==> config.mk <==
export PLATFORM = ihp-sg13g2
export DESIGN_NAME = qtr_scan_sched
export DESIGN_NICKNAME = d
export VERILOG_FILES = /design/src/rtl/qtr_scan_sched.sv
export SDC_FILE = /design/constraint.sdc
export NUM_CORES = 1
export LEC_CHECK = 0
export ABC_AREA = 1
export CAP_MARGIN = 20
export CORE_ASPECT_RATIO = 1.1
export CORE_MARGIN = 25
export CORE_UTILIZATION = 60
export CTS_BUF_LIST = sg13g2_buf_8
export DETAILED_ROUTE_END_ITERATION = 10
export DONT_BUFFER_PORTS = 1
export PLACE_DENSITY = 0.88
export SYNTH_ARGS = -nofsm -noshare
export SYNTH_HDL_FRONTEND = slang
export SYNTH_SLANG_ARGS = --single-unit
==> constraint.sdc <==
create_clock -name clk -period 1.36 [get_ports clk]
set_clock_uncertainty 0.15 [all_clocks]
set_input_delay 0.068 -clock clk [delete_from_list [all_inputs] [get_ports clk]]
set_output_delay 0.068 -clock clk [all_outputs]
set_load 0.01 [all_outputs]
==> src/rtl/qtr_scan_sched.sv <==
// Round-robin scan scheduler for a bank of QTR-RC quad reflectance sensors sharing one emitter.
// Each poll tick walks every enabled group through emit, charge and sense, then offers its result.
module qtr_scan_sched #(
  parameter int unsigned NGRP = 4,
  parameter int unsigned GW   = 2
) (
  input  logic              clk,
  input  logic              rst_n,
  input  logic              m10clk_i,
  input  logic              u10clk_i,
  input  logic [3:0]        cfg_period_i,
  input  logic [7:0]        cfg_sens_i,
  input  logic [NGRP-1:0]   grp_en_i,
  input  logic [4*NGRP-1:0] q_in_i,
  output logic [NGRP-1:0]   q_oe_o,
  output logic              emit_on_o,
  output logic              res_valid_o,
  output logic [GW-1:0]     res_grp_o,
  output logic [3:0]        res_bits_o,
  input  logic              res_ack_i,
  output logic              busy_o,
  output logic              overrun_o,
  input  logic              ovr_clr_i
);

  typedef enum logic [2:0] {
    StIdle,
    StEmit,
    StCharge,
    StSense,
    StWait
  } state_e;

  state_e          state_q, state_d;
  logic [3:0]      pcnt_q, pcnt_d;
  logic [NGRP-1:0] mask_q, mask_d;
  logic [GW-1:0]   grp_q, grp_d;
  logic [7:0]      sens_q, sens_d;
  logic [7:0]      scnt_q, scnt_d;
  logic            valid_q, valid_d;
  logic [GW-1:0]   rgrp_q, rgrp_d;
  logic [3:0]      bits_q, bits_d;
  logic            ovr_q, ovr_d;

  logic            tick;
  logic [NGRP-1:0] grp_oh;
  logic [3:0]      grp_pins;
  logic [NGRP-1:0] mask_left;

  // Lowest-index set bit wins, so groups are served in ascending order.
  function automatic logic [GW-1:0] lowest_set(input logic [NGRP-1:0] m);
    logic [GW-1:0] idx;
    idx = '0;
    for (int i = int'(NGRP) - 1; i >= 0; i--) begin
      if (m[i]) idx = GW'(i);
    end
    return idx;
  endfunction

  // Poll timer: pcnt runs 1..cfg_period and fires a tick on the matching m10clk.
  always_comb begin
    pcnt_d = pcnt_q;
    tick   = 1'b0;
    if (m10clk_i) begin
      if (cfg_period_i == 4'd0) begin
        pcnt_d = 4'd1;
      end else if (pcnt_q == cfg_period_i) begin
        pcnt_d = 4'd1;
        tick   = 1'b1;
      end else begin
        pcnt_d = pcnt_q + 4'd1;
      end
    end
  end

  // Decode the current group once; reused for the charge drive, pin select and mask clear.
  always_comb begin
    grp_oh   = '0;
    grp_pins = 4'h0;
    for (int i = 0; i < int'(NGRP); i++) begin
      if (grp_q == GW'(i)) begin
        grp_oh[i] = 1'b1;
        grp_pins  = q_in_i[4*i +: 4];
      end
    end
  end

  assign mask_left = mask_q & ~grp_oh;

  always_comb begin
    state_d = state_q;
    mask_d  = mask_q;
    grp_d   = grp_q;
    sens_d  = sens_q;
    scnt_d  = scnt_q;
    valid_d = valid_q;
    rgrp_d  = rgrp_q;
    bits_d  = bits_q;
    ovr_d   = ovr_q;

    // A tick that lands mid-round is dropped; setting beats a coincident clear.
    if (tick && (state_q != StIdle)) begin
      ovr_d = 1'b1;
    end else if (ovr_clr_i) begin
      ovr_d = 1'b0;
    end

    unique case (state_q)
      StIdle: begin
        if (tick && (grp_en_i != '0)) begin
          mask_d  = grp_en_i;
          grp_d   = lowest_set(grp_en_i);
          sens_d  = (cfg_sens_i == 8'd0) ? 8'd1 : cfg_sens_i;
          state_d = StEmit;
        end
      end
      StEmit: begin
        if (u10clk_i) state_d = StCharge;
      end
      StCharge: begin
        if (u10clk_i) begin
          state_d = StSense;
          scnt_d  = 8'd1;
        end
      end
      StSense: begin
        if (u10clk_i) begin
          if (scnt_q == sens_q) begin
            bits_d  = grp_pins;
            rgrp_d  = grp_q;
            valid_d = 1'b1;
            state_d = StWait;
          end else begin
            scnt_d = scnt_q + 8'd1;
          end
        end
      end
      StWait: begin
        if (res_ack_i) begin
          valid_d = 1'b0;
          mask_d  = mask_left;
          if (mask_left != '0) begin
            grp_d   = lowest_set(mask_left);
            state_d = StEmit;
          end else begin
            state_d = StIdle;
          end
        end
      end
      default: state_d = StIdle;
    endcase
  end

  always_ff @(posedge clk or negedge rst_n) begin
    if (!rst_n) begin
      state_q <= StIdle;
      pcnt_q  <= 4'd1;
      mask_q  <= '0;
      grp_q   <= '0;
      sens_q  <= 8'd1;
      scnt_q  <= 8'd1;
      valid_q <= 1'b0;
      rgrp_q  <= '0;
      bits_q  <= 4'h0;
      ovr_q   <= 1'b0;
    end else begin
      state_q <= state_d;
      pcnt_q  <= pcnt_d;
      mask_q  <= mask_d;
      grp_q   <= grp_d;
      sens_q  <= sens_d;
      scnt_q  <= scnt_d;
      valid_q <= valid_d;
      rgrp_q  <= rgrp_d;
      bits_q  <= bits_d;
      ovr_q   <= ovr_d;
    end
  end

  // Outputs decode straight from state so the async reset clears them without a clock.
  always_comb begin
    emit_on_o = 1'b0;
    q_oe_o    = '0;
    unique case (state_q)
      StEmit:   emit_on_o = 1'b1;
      StCharge: begin
        emit_on_o = 1'b1;
        q_oe_o    = grp_oh;
      end
      StSense:  emit_on_o = 1'b1;
      default:  emit_on_o = 1'b0;
    endcase
  end

  assign busy_o      = (state_q != StIdle);
  assign res_valid_o = valid_q;
  assign res_grp_o   = rgrp_q;
  assign res_bits_o  = bits_q;
  assign overrun_o   = ovr_q;

endmodule
==> flow_summary.json, run 1 <==
{
  "period_share_pct": 97.7,
  "fin_nets": 367,
  "cts_root_buf": "buf_8",
  "wl_per_cell_um": 29.4,
  "worst_setup_path_start_kind": "flip-flop",
  "taps": 0,
  "fillers": 202,
  "ir_worst_vdd_mv": 10.5,
  "synth_cell_types": 27,
  "slowest_stage": "dfrbpq_1",
  "hold_viol": 0,
  "synth_comb_area_leader": "simple AND/OR/NAND/NOR gates",
  "clock.fmax_ghz": 0.753,
  "drtPass1Iterations": 4,
  "groute.usage.overall_pct": 7.56,
  "die_y_um": 135,
  "clk_pin_slew_worst_paths_ns": 0.03,
  "yosys_warnings": 1,
  "path_class": "reg -> reg",
  "syn_avg_cell_area_um2": 14.6,
  "numCtsBuffers": 9,
  "die_w_um": 127,
  "n_antenna_cell": 0,
  "hpwlAfterDp_um": 5960,
  "die-area_um2": 17100,
  "synth-compound-area-share_pct": 12.1,
  "max_slew.worst_pin.slew_ns": 0.189,
  "ant_nets": 0,
  "drc_errors": 0,
  "timing.final.ws_setup_ns": 0.0319,
  "layout_commonest_cell": "nand2_1",
  "violations": "max-fanout violations",
  "clkLatencyLatePin_ns": 0.17,
  "finalSetupViolCount": 0,
  "cp_max_fo": 3,
  "route.metal4.wl_um": 1230,
  "syn-cell-area_um2": 3900,
  "cp.required_ns": 1.24,
  "status": "finished with violations",
  "wl_metal3_um": 3520,
  "design_area_um2": 4860,
  "syn-num-nets": 305,
  "tns_ns": 0,
  "layout_common_cells": "nand2_1, dlygate4sd3_1, o21ai_1, inv_1, dfrbpq_1",
  "critical_path_arrival_ns": 1.21,
  "multiInputGateArea_um2": 1850,
  "synthCells": 267,
  "num_rows": 21,
  "maxSlewViolCount": 0,
  "grt_first_pass_wirelength_um": 13900,
  "first_global_vias": 2030,
  "period_minus_slack_ns": 1.33,
  "wirelength_um": 9700,
  "yosysSeqAreaShare_pct": 46.5,
  "io_pins": 52,
  "globalRoute.totalOverflow": 0,
  "wl_metal2_um": 4910,
  "htreeDepth": 3,
  "path_buf_inv": 1,
  "cts_tree": "done",
  "synth_xor_area_share_pct": 4.84,
  "area_growth_pct": 24.6,
  "pre_cts_slack_ns": 0.0583,
  "cts.sinks": 37,
  "drtIter0Drc": 247,
  "portBuffers": 0,
  "drive_above_1_share_pct": 18.2,
  "p_leak_nw": 122,
  "antenna_found_initial": 0,
  "hp-class": "in -> reg",
  "cp_top_family": "simple AND/OR/NAND/NOR gates",
  "worstSetupEndpointType": "flip-flop",
  "start_util_pct": 64.4,
  "power_density_nw_per_um2": 978,
  "path_common_cell": "nor2b_1",
  "rsz0062_at_grt": "true",
  "synthSimpleGateAreaFrac_pct": 27.5,
  "grt_max_degree": 38,
  "dpl_cell_area_um2": 3940,
  "max_stage_delay_ns": 0.21,
  "drv_fanout": 1,
  "seq_area_um2": 1830,
  "path_cells": "xnor2_1, nand2_1, nor2_1, nand2_2, nor2_2, nor2b_1, buf_1, o21ai_1, nor2b_1",
  "cts_buffer_depth": 2,
  "maxCapViolations": 0,
  "place.gp.congestion": 0.493,
  "viasPerCell": 6.69,
  "relSlewSlack_pct": 92.5,
  "core_area_um2": 6060,
  "synth.area.mux_share_pct": 2.42,
  "vias": 2207,
  "ys_ff_latch": 37
}
## area by class of cell
cell class,instances,share of cell area [%]
flip-flops and latches,37,37.8
multi-input cells,196,38.1
clock buffers,9,4.37
clock inverters,3,0.336
inverters,29,3.77
repair buffers,56,15.7
## worst reg2reg max path, stage delays in order, from the launching register on
cell and delay (ns):
dfrbpq_1 0.21, xnor2_1 0.11, nand2_1 0.07, nor2_1 0.09
nand2_2 0.09, nor2_2 0.10, nor2b_1 0.07, buf_1 0.10
o21ai_1 0.05, nor2b_1 0.15
## what timing repair did
action	in CTS	in global routing
endpoints found under the hold margin	61	37
setup endpoints to repair	0	25
hold buffers	31	2
resized for setup	0	23
setup buffers	0	9
## flip-flops by register name, indices dropped and copies added (netlist names)
| register | count |
|---|---|
| pcnt_q | 4 |
| res_valid_o | 1 |
| mask_q | 4 |
| overrun_o | 1 |
| grp_q | 2 |
| sens_q | 8 |
| state_q | 3 |
| scnt_q | 8 |
| res_grp_o | 2 |
| res_bits_o | 4 |
## power breakdown
group | internal, mW | switching [mW]
logic | 0.664 | 0.894
clock network | 0.491 | 0.286
registers | 2.13 | 0.289
total | 3.28 | 1.47
## per-stage QoR
step | utilization (%) | hold WS, ns | power, mW | instances
2_1_floorplan | - | -0.00818 | 3.28 | 267
3_3_place_gp | 65.0 | -0.00372 | 3.54 | 276
3_5_place_dp | 65.0 | -0.00323 | 3.60 | 276
4_1_cts | 77.1 | -0.141 | 4.48 | 319
5_1_grt | 80.2 | 0.0368 | 4.98 | 330
6_report | 80.2 | 0.0340 | 4.75 | 330
## Yosys cell counts
cell / instances / area (um^2)
inv_4: 4 / 43.5
o21ai_1: 27 / 245
nand3b_1: 2 / 25.4
nand2_1: 52 / 377
mux2_2: 2 / 39.9
nand3_1: 10 / 90.7
a22oi_1: 8 / 86.8
buf_4: 4 / 58.1
a21oi_1: 14 / 127
mux2_1: 3 / 54.4
nor2b_2: 2 / 25.4
nor2_2: 7 / 76.2
buf_8: 1 / 23.6
nor2_1: 25 / 181
nor2b_1: 6 / 54.4
and3_1: 1 / 12.7
nand2_2: 8 / 87.1
a21o_1: 1 / 12.7
nor3_1: 5 / 45.4
xor2_1: 1 / 14.5
nand2b_1: 3 / 27.2
and2_1: 5 / 45.4
dfrbpq_1: 37 / 1810
inv_1: 25 / 136
nor4_1: 1 / 10.9
xnor2_1: 12 / 174
nand4_1: 1 / 10.9
## worst paths after layout
kind	start	endpoint	slack, ns	depth (start not counted)
setup reg to reg	scnt_q[7]	scnt_q[1]	0.03	9
min in group asynchronous	rst_n	pcnt_q[2]	0.40	2
max in group asynchronous	rst_n	res_bits_o[3]	0.63	2
hold / removal	grp_en_i[3]	grp_q[0]	0.03	4
hold reg to reg	mask_q[3]	mask_q[3]	0.15	2
setup / recovery	scnt_q[7]	scnt_q[1]	0.03	9
## layer usage
layer	GRT usage [%]	vias up	part of all wire, %
Metal5	0	-	0.34
Metal4	1.76	8	13
Metal3	9.89	178	36
Metal2	20.0	1000	51
Metal1	-	1021	-
## cells by family (layout without fill, tap and decap cells)
logic type,Yosys count,count (layout)
AO/OA/AOI/OAI,50,50
XOR/XNOR,13,13
buffers and inverters,34,97
flip-flops,37,37
multiplexers,5,5
AND/OR/NAND/NOR,128,128
No activity file was read; power rests on OpenSTA's default activity.
==> run 2: changes to the inputs <==
--- a/config.mk
+++ b/config.mk
@@ -14,6 +14,7 @@
 export DETAILED_ROUTE_END_ITERATION = 10
 export DONT_BUFFER_PORTS = 1
 export PLACE_DENSITY = 0.88
+export RECOVER_POWER = 25
 export SYNTH_ARGS = -nofsm -noshare
 export SYNTH_HDL_FRONTEND = slang
 export SYNTH_SLANG_ARGS = --single-unit
==> flow_summary.json, run 2 (same netlist as run 1, synthesis figures left out) <==
{
  "status": "finished with violations",
  "violations": "max-fanout violations",
  "pre_cts_slack_ns": 0.0583,
  "drc_errors": 0,
  "grt_first_pass_wirelength_um": 13900,
  "max_stage_delay_ns": 0.21,
  "post-route-util_pct": 79.6,
  "first_global_vias": 2030,
  "p_clk_share_pct": 16.4,
  "critical_path_arrival_ns": 1.22,
  "fillers": 206,
  "antenna_found_initial": 0,
  "cts.sinks": 37,
  "core_area_um2": 6060,
  "layout.cells.non_filler": 330,
  "combPwrFrac_pct": 32.8,
  "numCtsBuffers": 9,
  "drtIter0Drc": 221,
  "max_slew.worst_pin.slew_ns": 0.509,
  "wl_metal2_um": 4910,
  "num_rows": 21,
  "power.switching_mw": 1.47,
  "timing.final.ws_setup_ns": 0.0164,
  "maxSlewViolCount": 0,
  "power_density_nw_per_um2": 985,
  "cp.required_ns": 1.24,
  "worstSetupEndpointType": "flip-flop",
  "hpwlAfterDp_um": 5960,
  "wl_metal3_um": 3540,
  "design_area_um2": 4820,
  "vias": 2214,
  "area_growth_pct": 23.7,
  "die-area_um2": 17100,
  "taps": 0,
  "path_cells": "xnor2_1, nand2_1, nor2_1, nand2_2, nor2_2, nor2b_1, buf_1, o21ai_1, nor2b_1",
  "swShare_pct": 31.0,
  "groute.usage.overall_pct": 7.56,
  "cts_buffer_depth": 2,
  "layout_commonest_cell": "nand2_1",
  "tns_ns": 0,
  "drtPass1Iterations": 4,
  "dpl_cell_area_um2": 3940,
  "drv_fanout": 1,
  "n_antenna_cell": 0,
  "wirelength_um": 9730,
  "globalRoute.totalOverflow": 0,
  "io_pins": 52,
  "pwr-share-seq_pct": 50.8,
  "place.gp.congestion": 0.493,
  "slowest_stage": "dfrbpq_1",
  "cts_tree": "done",
  "worst_setup_path_start_kind": "flip-flop",
  "ir_worst_vdd_mv": 10.5,
  "clk_pin_slew_worst_paths_ns": 0.03,
  "layout_common_cells": "nand2_1, dlygate4sd3_1, o21ai_1, inv_1, dfrbpq_1",
  "die_w_um": 127,
  "drive_above_1_share_pct": 18.2,
  "period_share_pct": 98.8,
  "die_y_um": 135,
  "wl_per_cell_um": 29.5,
  "cp_max_fo": 3,
  "cts_root_buf": "buf_8",
  "rsz0062_at_grt": "true",
  "relSlewSlack_pct": 79.7,
  "fin_nets": 367,
  "route.metal4.wl_um": 1240,
  "viasPerCell": 6.71,
  "hp-class": "in -> reg",
  "path_common_cell": "nor2b_1",
  "place_inst": 276,
  "start_util_pct": 64.4,
  "htreeDepth": 3,
  "cellInternalPower_mw": 3.28,
  "grt_max_degree": 38,
  "portBuffers": 0,
  "largestRegisters": "scnt_q (8), sens_q (8)",
  "period_minus_slack_ns": 1.34,
  "maxCapViolations": 0,
  "clock.fmax_ghz": 0.744,
  "path_class": "reg -> reg",
  "clkLatencyLatePin_ns": 0.17,
  "hold_viol": 0,
  "ant_nets": 0,
  "finalSetupViolCount": 0,
  "p_leak_nw": 123
}
run 2: final timing paths:
kind | cells after the start | end | start | slack, ns
setup reg to reg | 9 | scnt_q[1] | scnt_q[7] | 0.02
setup / recovery | 9 | scnt_q[1] | scnt_q[7] | 0.02
hold / removal | 4 | grp_q[0] | grp_en_i[3] | 0.03
hold reg to reg | 2 | mask_q[3] | mask_q[3] | 0.15
max in group asynchronous | 2 | scnt_q[3] | rst_n | 0.27
min in group asynchronous | 2 | pcnt_q[2] | rst_n | 0.75
run 2: through the flow:
step	hold slack [ns]	power (mW)
2_1_floorplan	-0.00818	3.28
3_3_place_gp	-0.00372	3.54
3_5_place_dp	-0.00323	3.60
4_1_cts	-0.141	4.48
5_1_grt	0.0368	4.98
6_report	0.0332	4.75
run 2: timing repair:
item | 4_1_cts | 5_1_grt
gates resized for setup | 0 | 23
setup buffers | 0 | 9
setup endpoints to repair | 0 | 25
endpoints found under the hold margin | 61 | 37
hold buffers | 31 | 2
run 2: cell type report:
type                            instances  area (um^2)  share of cell area [%]
Sequential cell                        37         1830                    38.0
Clock buffer                            9          212                    4.40
Clock inverter                          3         16.3                   0.339
Inverter                               29          183                    3.80
Timing Repair Buffer                   56          726                    15.0
Multi-Input combinational cell        196         1850                    38.4
run 2: worst max-delay path: cells and delay by family, from the launching register on:
kind                   cells  cell delay [ns]
XOR/XNOR                   1             0.11
AND/OR/NAND/NOR            6             0.59
AO/OA/AOI/OAI              1             0.05
flip-flops                 1             0.21
buffers and inverters      1             0.10
run 2: per-layer routing:
| metal | vias to the layer above | track usage (%) | share of wire (%) |
|---|---|---|---|
| Metal5 | - | 0 | 0.38 |
| Metal4 | 9 | 1.76 | 13 |
| Metal3 | 183 | 9.89 | 36 |
| Metal2 | 1003 | 20.0 | 50 |
| Metal1 | 1019 | - | - |
run 2: power groups by stage:
stage	Sequential, mW	Combinational, mW	Clock, mW
after global placement	2.38	1.16	0
after CTS	2.38	1.32	0.782
after detailed placement	2.39	1.20	0
after global routing	2.47	1.68	0.830
final	2.42	1.56	0.778
after floorplan	2.30	0.975	0
==> run 3: changes to the inputs <==
==> constraint.sdc (replaced) <==
create_clock -name clk -period 1.36 [get_ports clk]
set_clock_uncertainty 0.15 [all_clocks]
set_input_delay 0 -clock clk [delete_from_list [all_inputs] [get_ports clk]]
set_output_delay 0 -clock clk [all_outputs]
set_load 0.01 [all_outputs]
==> flow_summary.json, run 3 (same netlist as run 1, synthesis figures left out) <==
{
  "path_common_cell": "dlygate4sd3_1",
  "largestRegisters": "scnt_q (8), sens_q (8)",
  "antenna_found_initial": 0,
  "pwr-share-seq_pct": 51.1,
  "clock.fmax_ghz": 0.757,
  "worstSetupEndpointType": "flip-flop",
  "core_area_um2": 6060,
  "hpwlAfterDp_um": 5960,
  "p_leak_nw": 119,
  "htreeDepth": 3,
  "maxCapViolations": 0,
  "status": "finished with violations",
  "viasPerCell": 6.76,
  "num_rows": 21,
  "worst_setup_path_start_kind": "input pin",
  "cts_buffer_depth": 2,
  "io_pins": 52,
  "wirelength_um": 9820,
  "taps": 0,
  "globalRoute.totalOverflow": 0,
  "relSlewSlack_pct": 79.6,
  "ir_worst_vdd_mv": 10.7,
  "cts_root_buf": "buf_8",
  "critical_path_arrival_ns": 1.22,
  "hp-start": "q_in_i[11]",
  "numCtsBuffers": 9,
  "layout.cells.non_filler": 334,
  "slowest_stage": "dlygate4sd3_1",
  "cp_max_fo": 2,
  "area_growth_pct": 25.9,
  "ant_nets": 0,
  "first_global_vias": 2090,
  "combPwrFrac_pct": 32.3,
  "grt_first_pass_wirelength_um": 14700,
  "cellInternalPower_mw": 3.29,
  "path_class": "in -> reg",
  "layout_commonest_cell": "nand2_1",
  "drv_fanout": 1,
  "drive_above_1_share_pct": 21.0,
  "hp-class": "in -> reg",
  "die_w_um": 127,
  "swShare_pct": 30.9,
  "p_clk_share_pct": 16.6,
  "cts_tree": "done",
  "regToRegStartpoint": "pcnt_q[0]",
  "grt_max_degree": 38,
  "finalSetupViolCount": 0,
  "place_inst": 276,
  "die-area_um2": 17100,
  "start_util_pct": 64.4,
  "regToRegSetupSlack_ns": 0.05,
  "period_share_pct": 97.1,
  "place.gp.congestion": 0.493,
  "clk_pin_slew_worst_paths_ns": 0.03,
  "max_stage_delay_ns": 0.39,
  "violations": "negative hold slack, max-fanout violations",
  "vias": 2259,
  "finalHoldWorstSlack_ns": -0.0544,
  "max_slew.worst_pin.slew_ns": 0.512,
  "cts.sinks": 37,
  "n_antenna_cell": 0,
  "fin_nets": 371,
  "path_cells": "dlygate4sd3_1, nor4_1, a21o_1, dlygate4sd3_1, o21ai_1",
  "hold_viol": 1,
  "drtPass1Iterations": 4,
  "wl_per_cell_um": 29.4,
  "period_minus_slack_ns": 1.32,
  "rsz0062_at_grt": "true",
  "power.switching_mw": 1.47,
  "holdPathStages": 3,
  "power_density_nw_per_um2": 970,
  "groute.usage.overall_pct": 8.06,
  "die_y_um": 135,
  "cp.required_ns": 1.26,
  "drtIter0Drc": 201,
  "layout_common_cells": "nand2_1, dlygate4sd3_1, o21ai_1, inv_1, dfrbpq_1",
  "clkLatencyLatePin_ns": 0.17,
  "min_to": "res_bits_o[3]",
  "rr_worst_depth": 9,
  "maxSlewViolCount": 0,
  "tns_ns": 0,
  "portBuffers": 0,
  "r2r-end": "mask_q[2]",
  "drc_errors": 0
}
## run 3: power groups by stage
stage	sequential, mW	clock, mW	combinational, mW
detailed placement	2.39	0	1.20
finish	2.44	0.790	1.54
floorplan	2.30	0	0.975
global placement	2.38	0	1.16
global route	2.49	0.836	1.70
CTS	2.38	0.782	1.33
## run 3: how the worst max path moves through the flow
| stage | cells after the start | slack [ns] | from | end |
|---|---|---|---|---|
| finish | 5 | 0.04 | cfg_sens_i[2] | sens_q[0] |
| global route | 10 | -0.03 | scnt_q[2] | scnt_q[3] |
| CTS | 7 | 0.02 | grp_q[1] | res_bits_o[1] |
| detailed placement | 7 | 0.06 | state_q[0] | sens_q[0] |
| global placement | 8 | 0.09 | state_q[0] | sens_q[2] |
| floorplan | 9 | 0.23 | state_q[0] | state_q[2] |
## run 3: per-layer routing
metal / wire (um) / vias up / global-route usage, % / share of wire [%]
Metal4: 1410 / 5 / 0.686 / 14
Metal5: 40 / - / 0 / 0.41
Metal1: - / 1034 / - / -
Metal2: 4860 / 1037 / 23.2 / 50
Metal3: 3510 / 183 / 10.1 / 36
## run 3: cell type report
cell class / count / area [um^2]
sequential: 37 / 1840
timing repair buffer: 60 / 789
inverter: 29 / 185
fill: 199 / 1150
multi-input combinational: 196 / 1870
clock inverter: 3 / 16.3
clock buffer: 9 / 212
## run 3: what timing repair did
action | in CTS | in global routing
setup buffers | 0 | 11
setup endpoints to repair | 0 | 30
hold endpoints to repair | 66 | 37
hold buffers | 35 | 2
gates resized for setup | 0 | 35
## run 3: worst max-delay path, delay by kind of cell
kind            cells  cell delay, ns
simple gates        1            0.21
buf+inv             2            0.76
compound gates      2            0.24
## run 3: metrics by stage
step	util, %	total power [mW]	cell area, um^2	setup WS [ns]
after floorplan	-	3.28	3900	0.231
after global placement	65.0	3.54	3940	0.0942
after detailed placement	65.0	3.60	3940	0.0583
after CTS	78.2	4.50	4740	0.0188
after global routing	81.0	5.03	4910	-0.0306
final	81.0	4.76	4910	0.0399
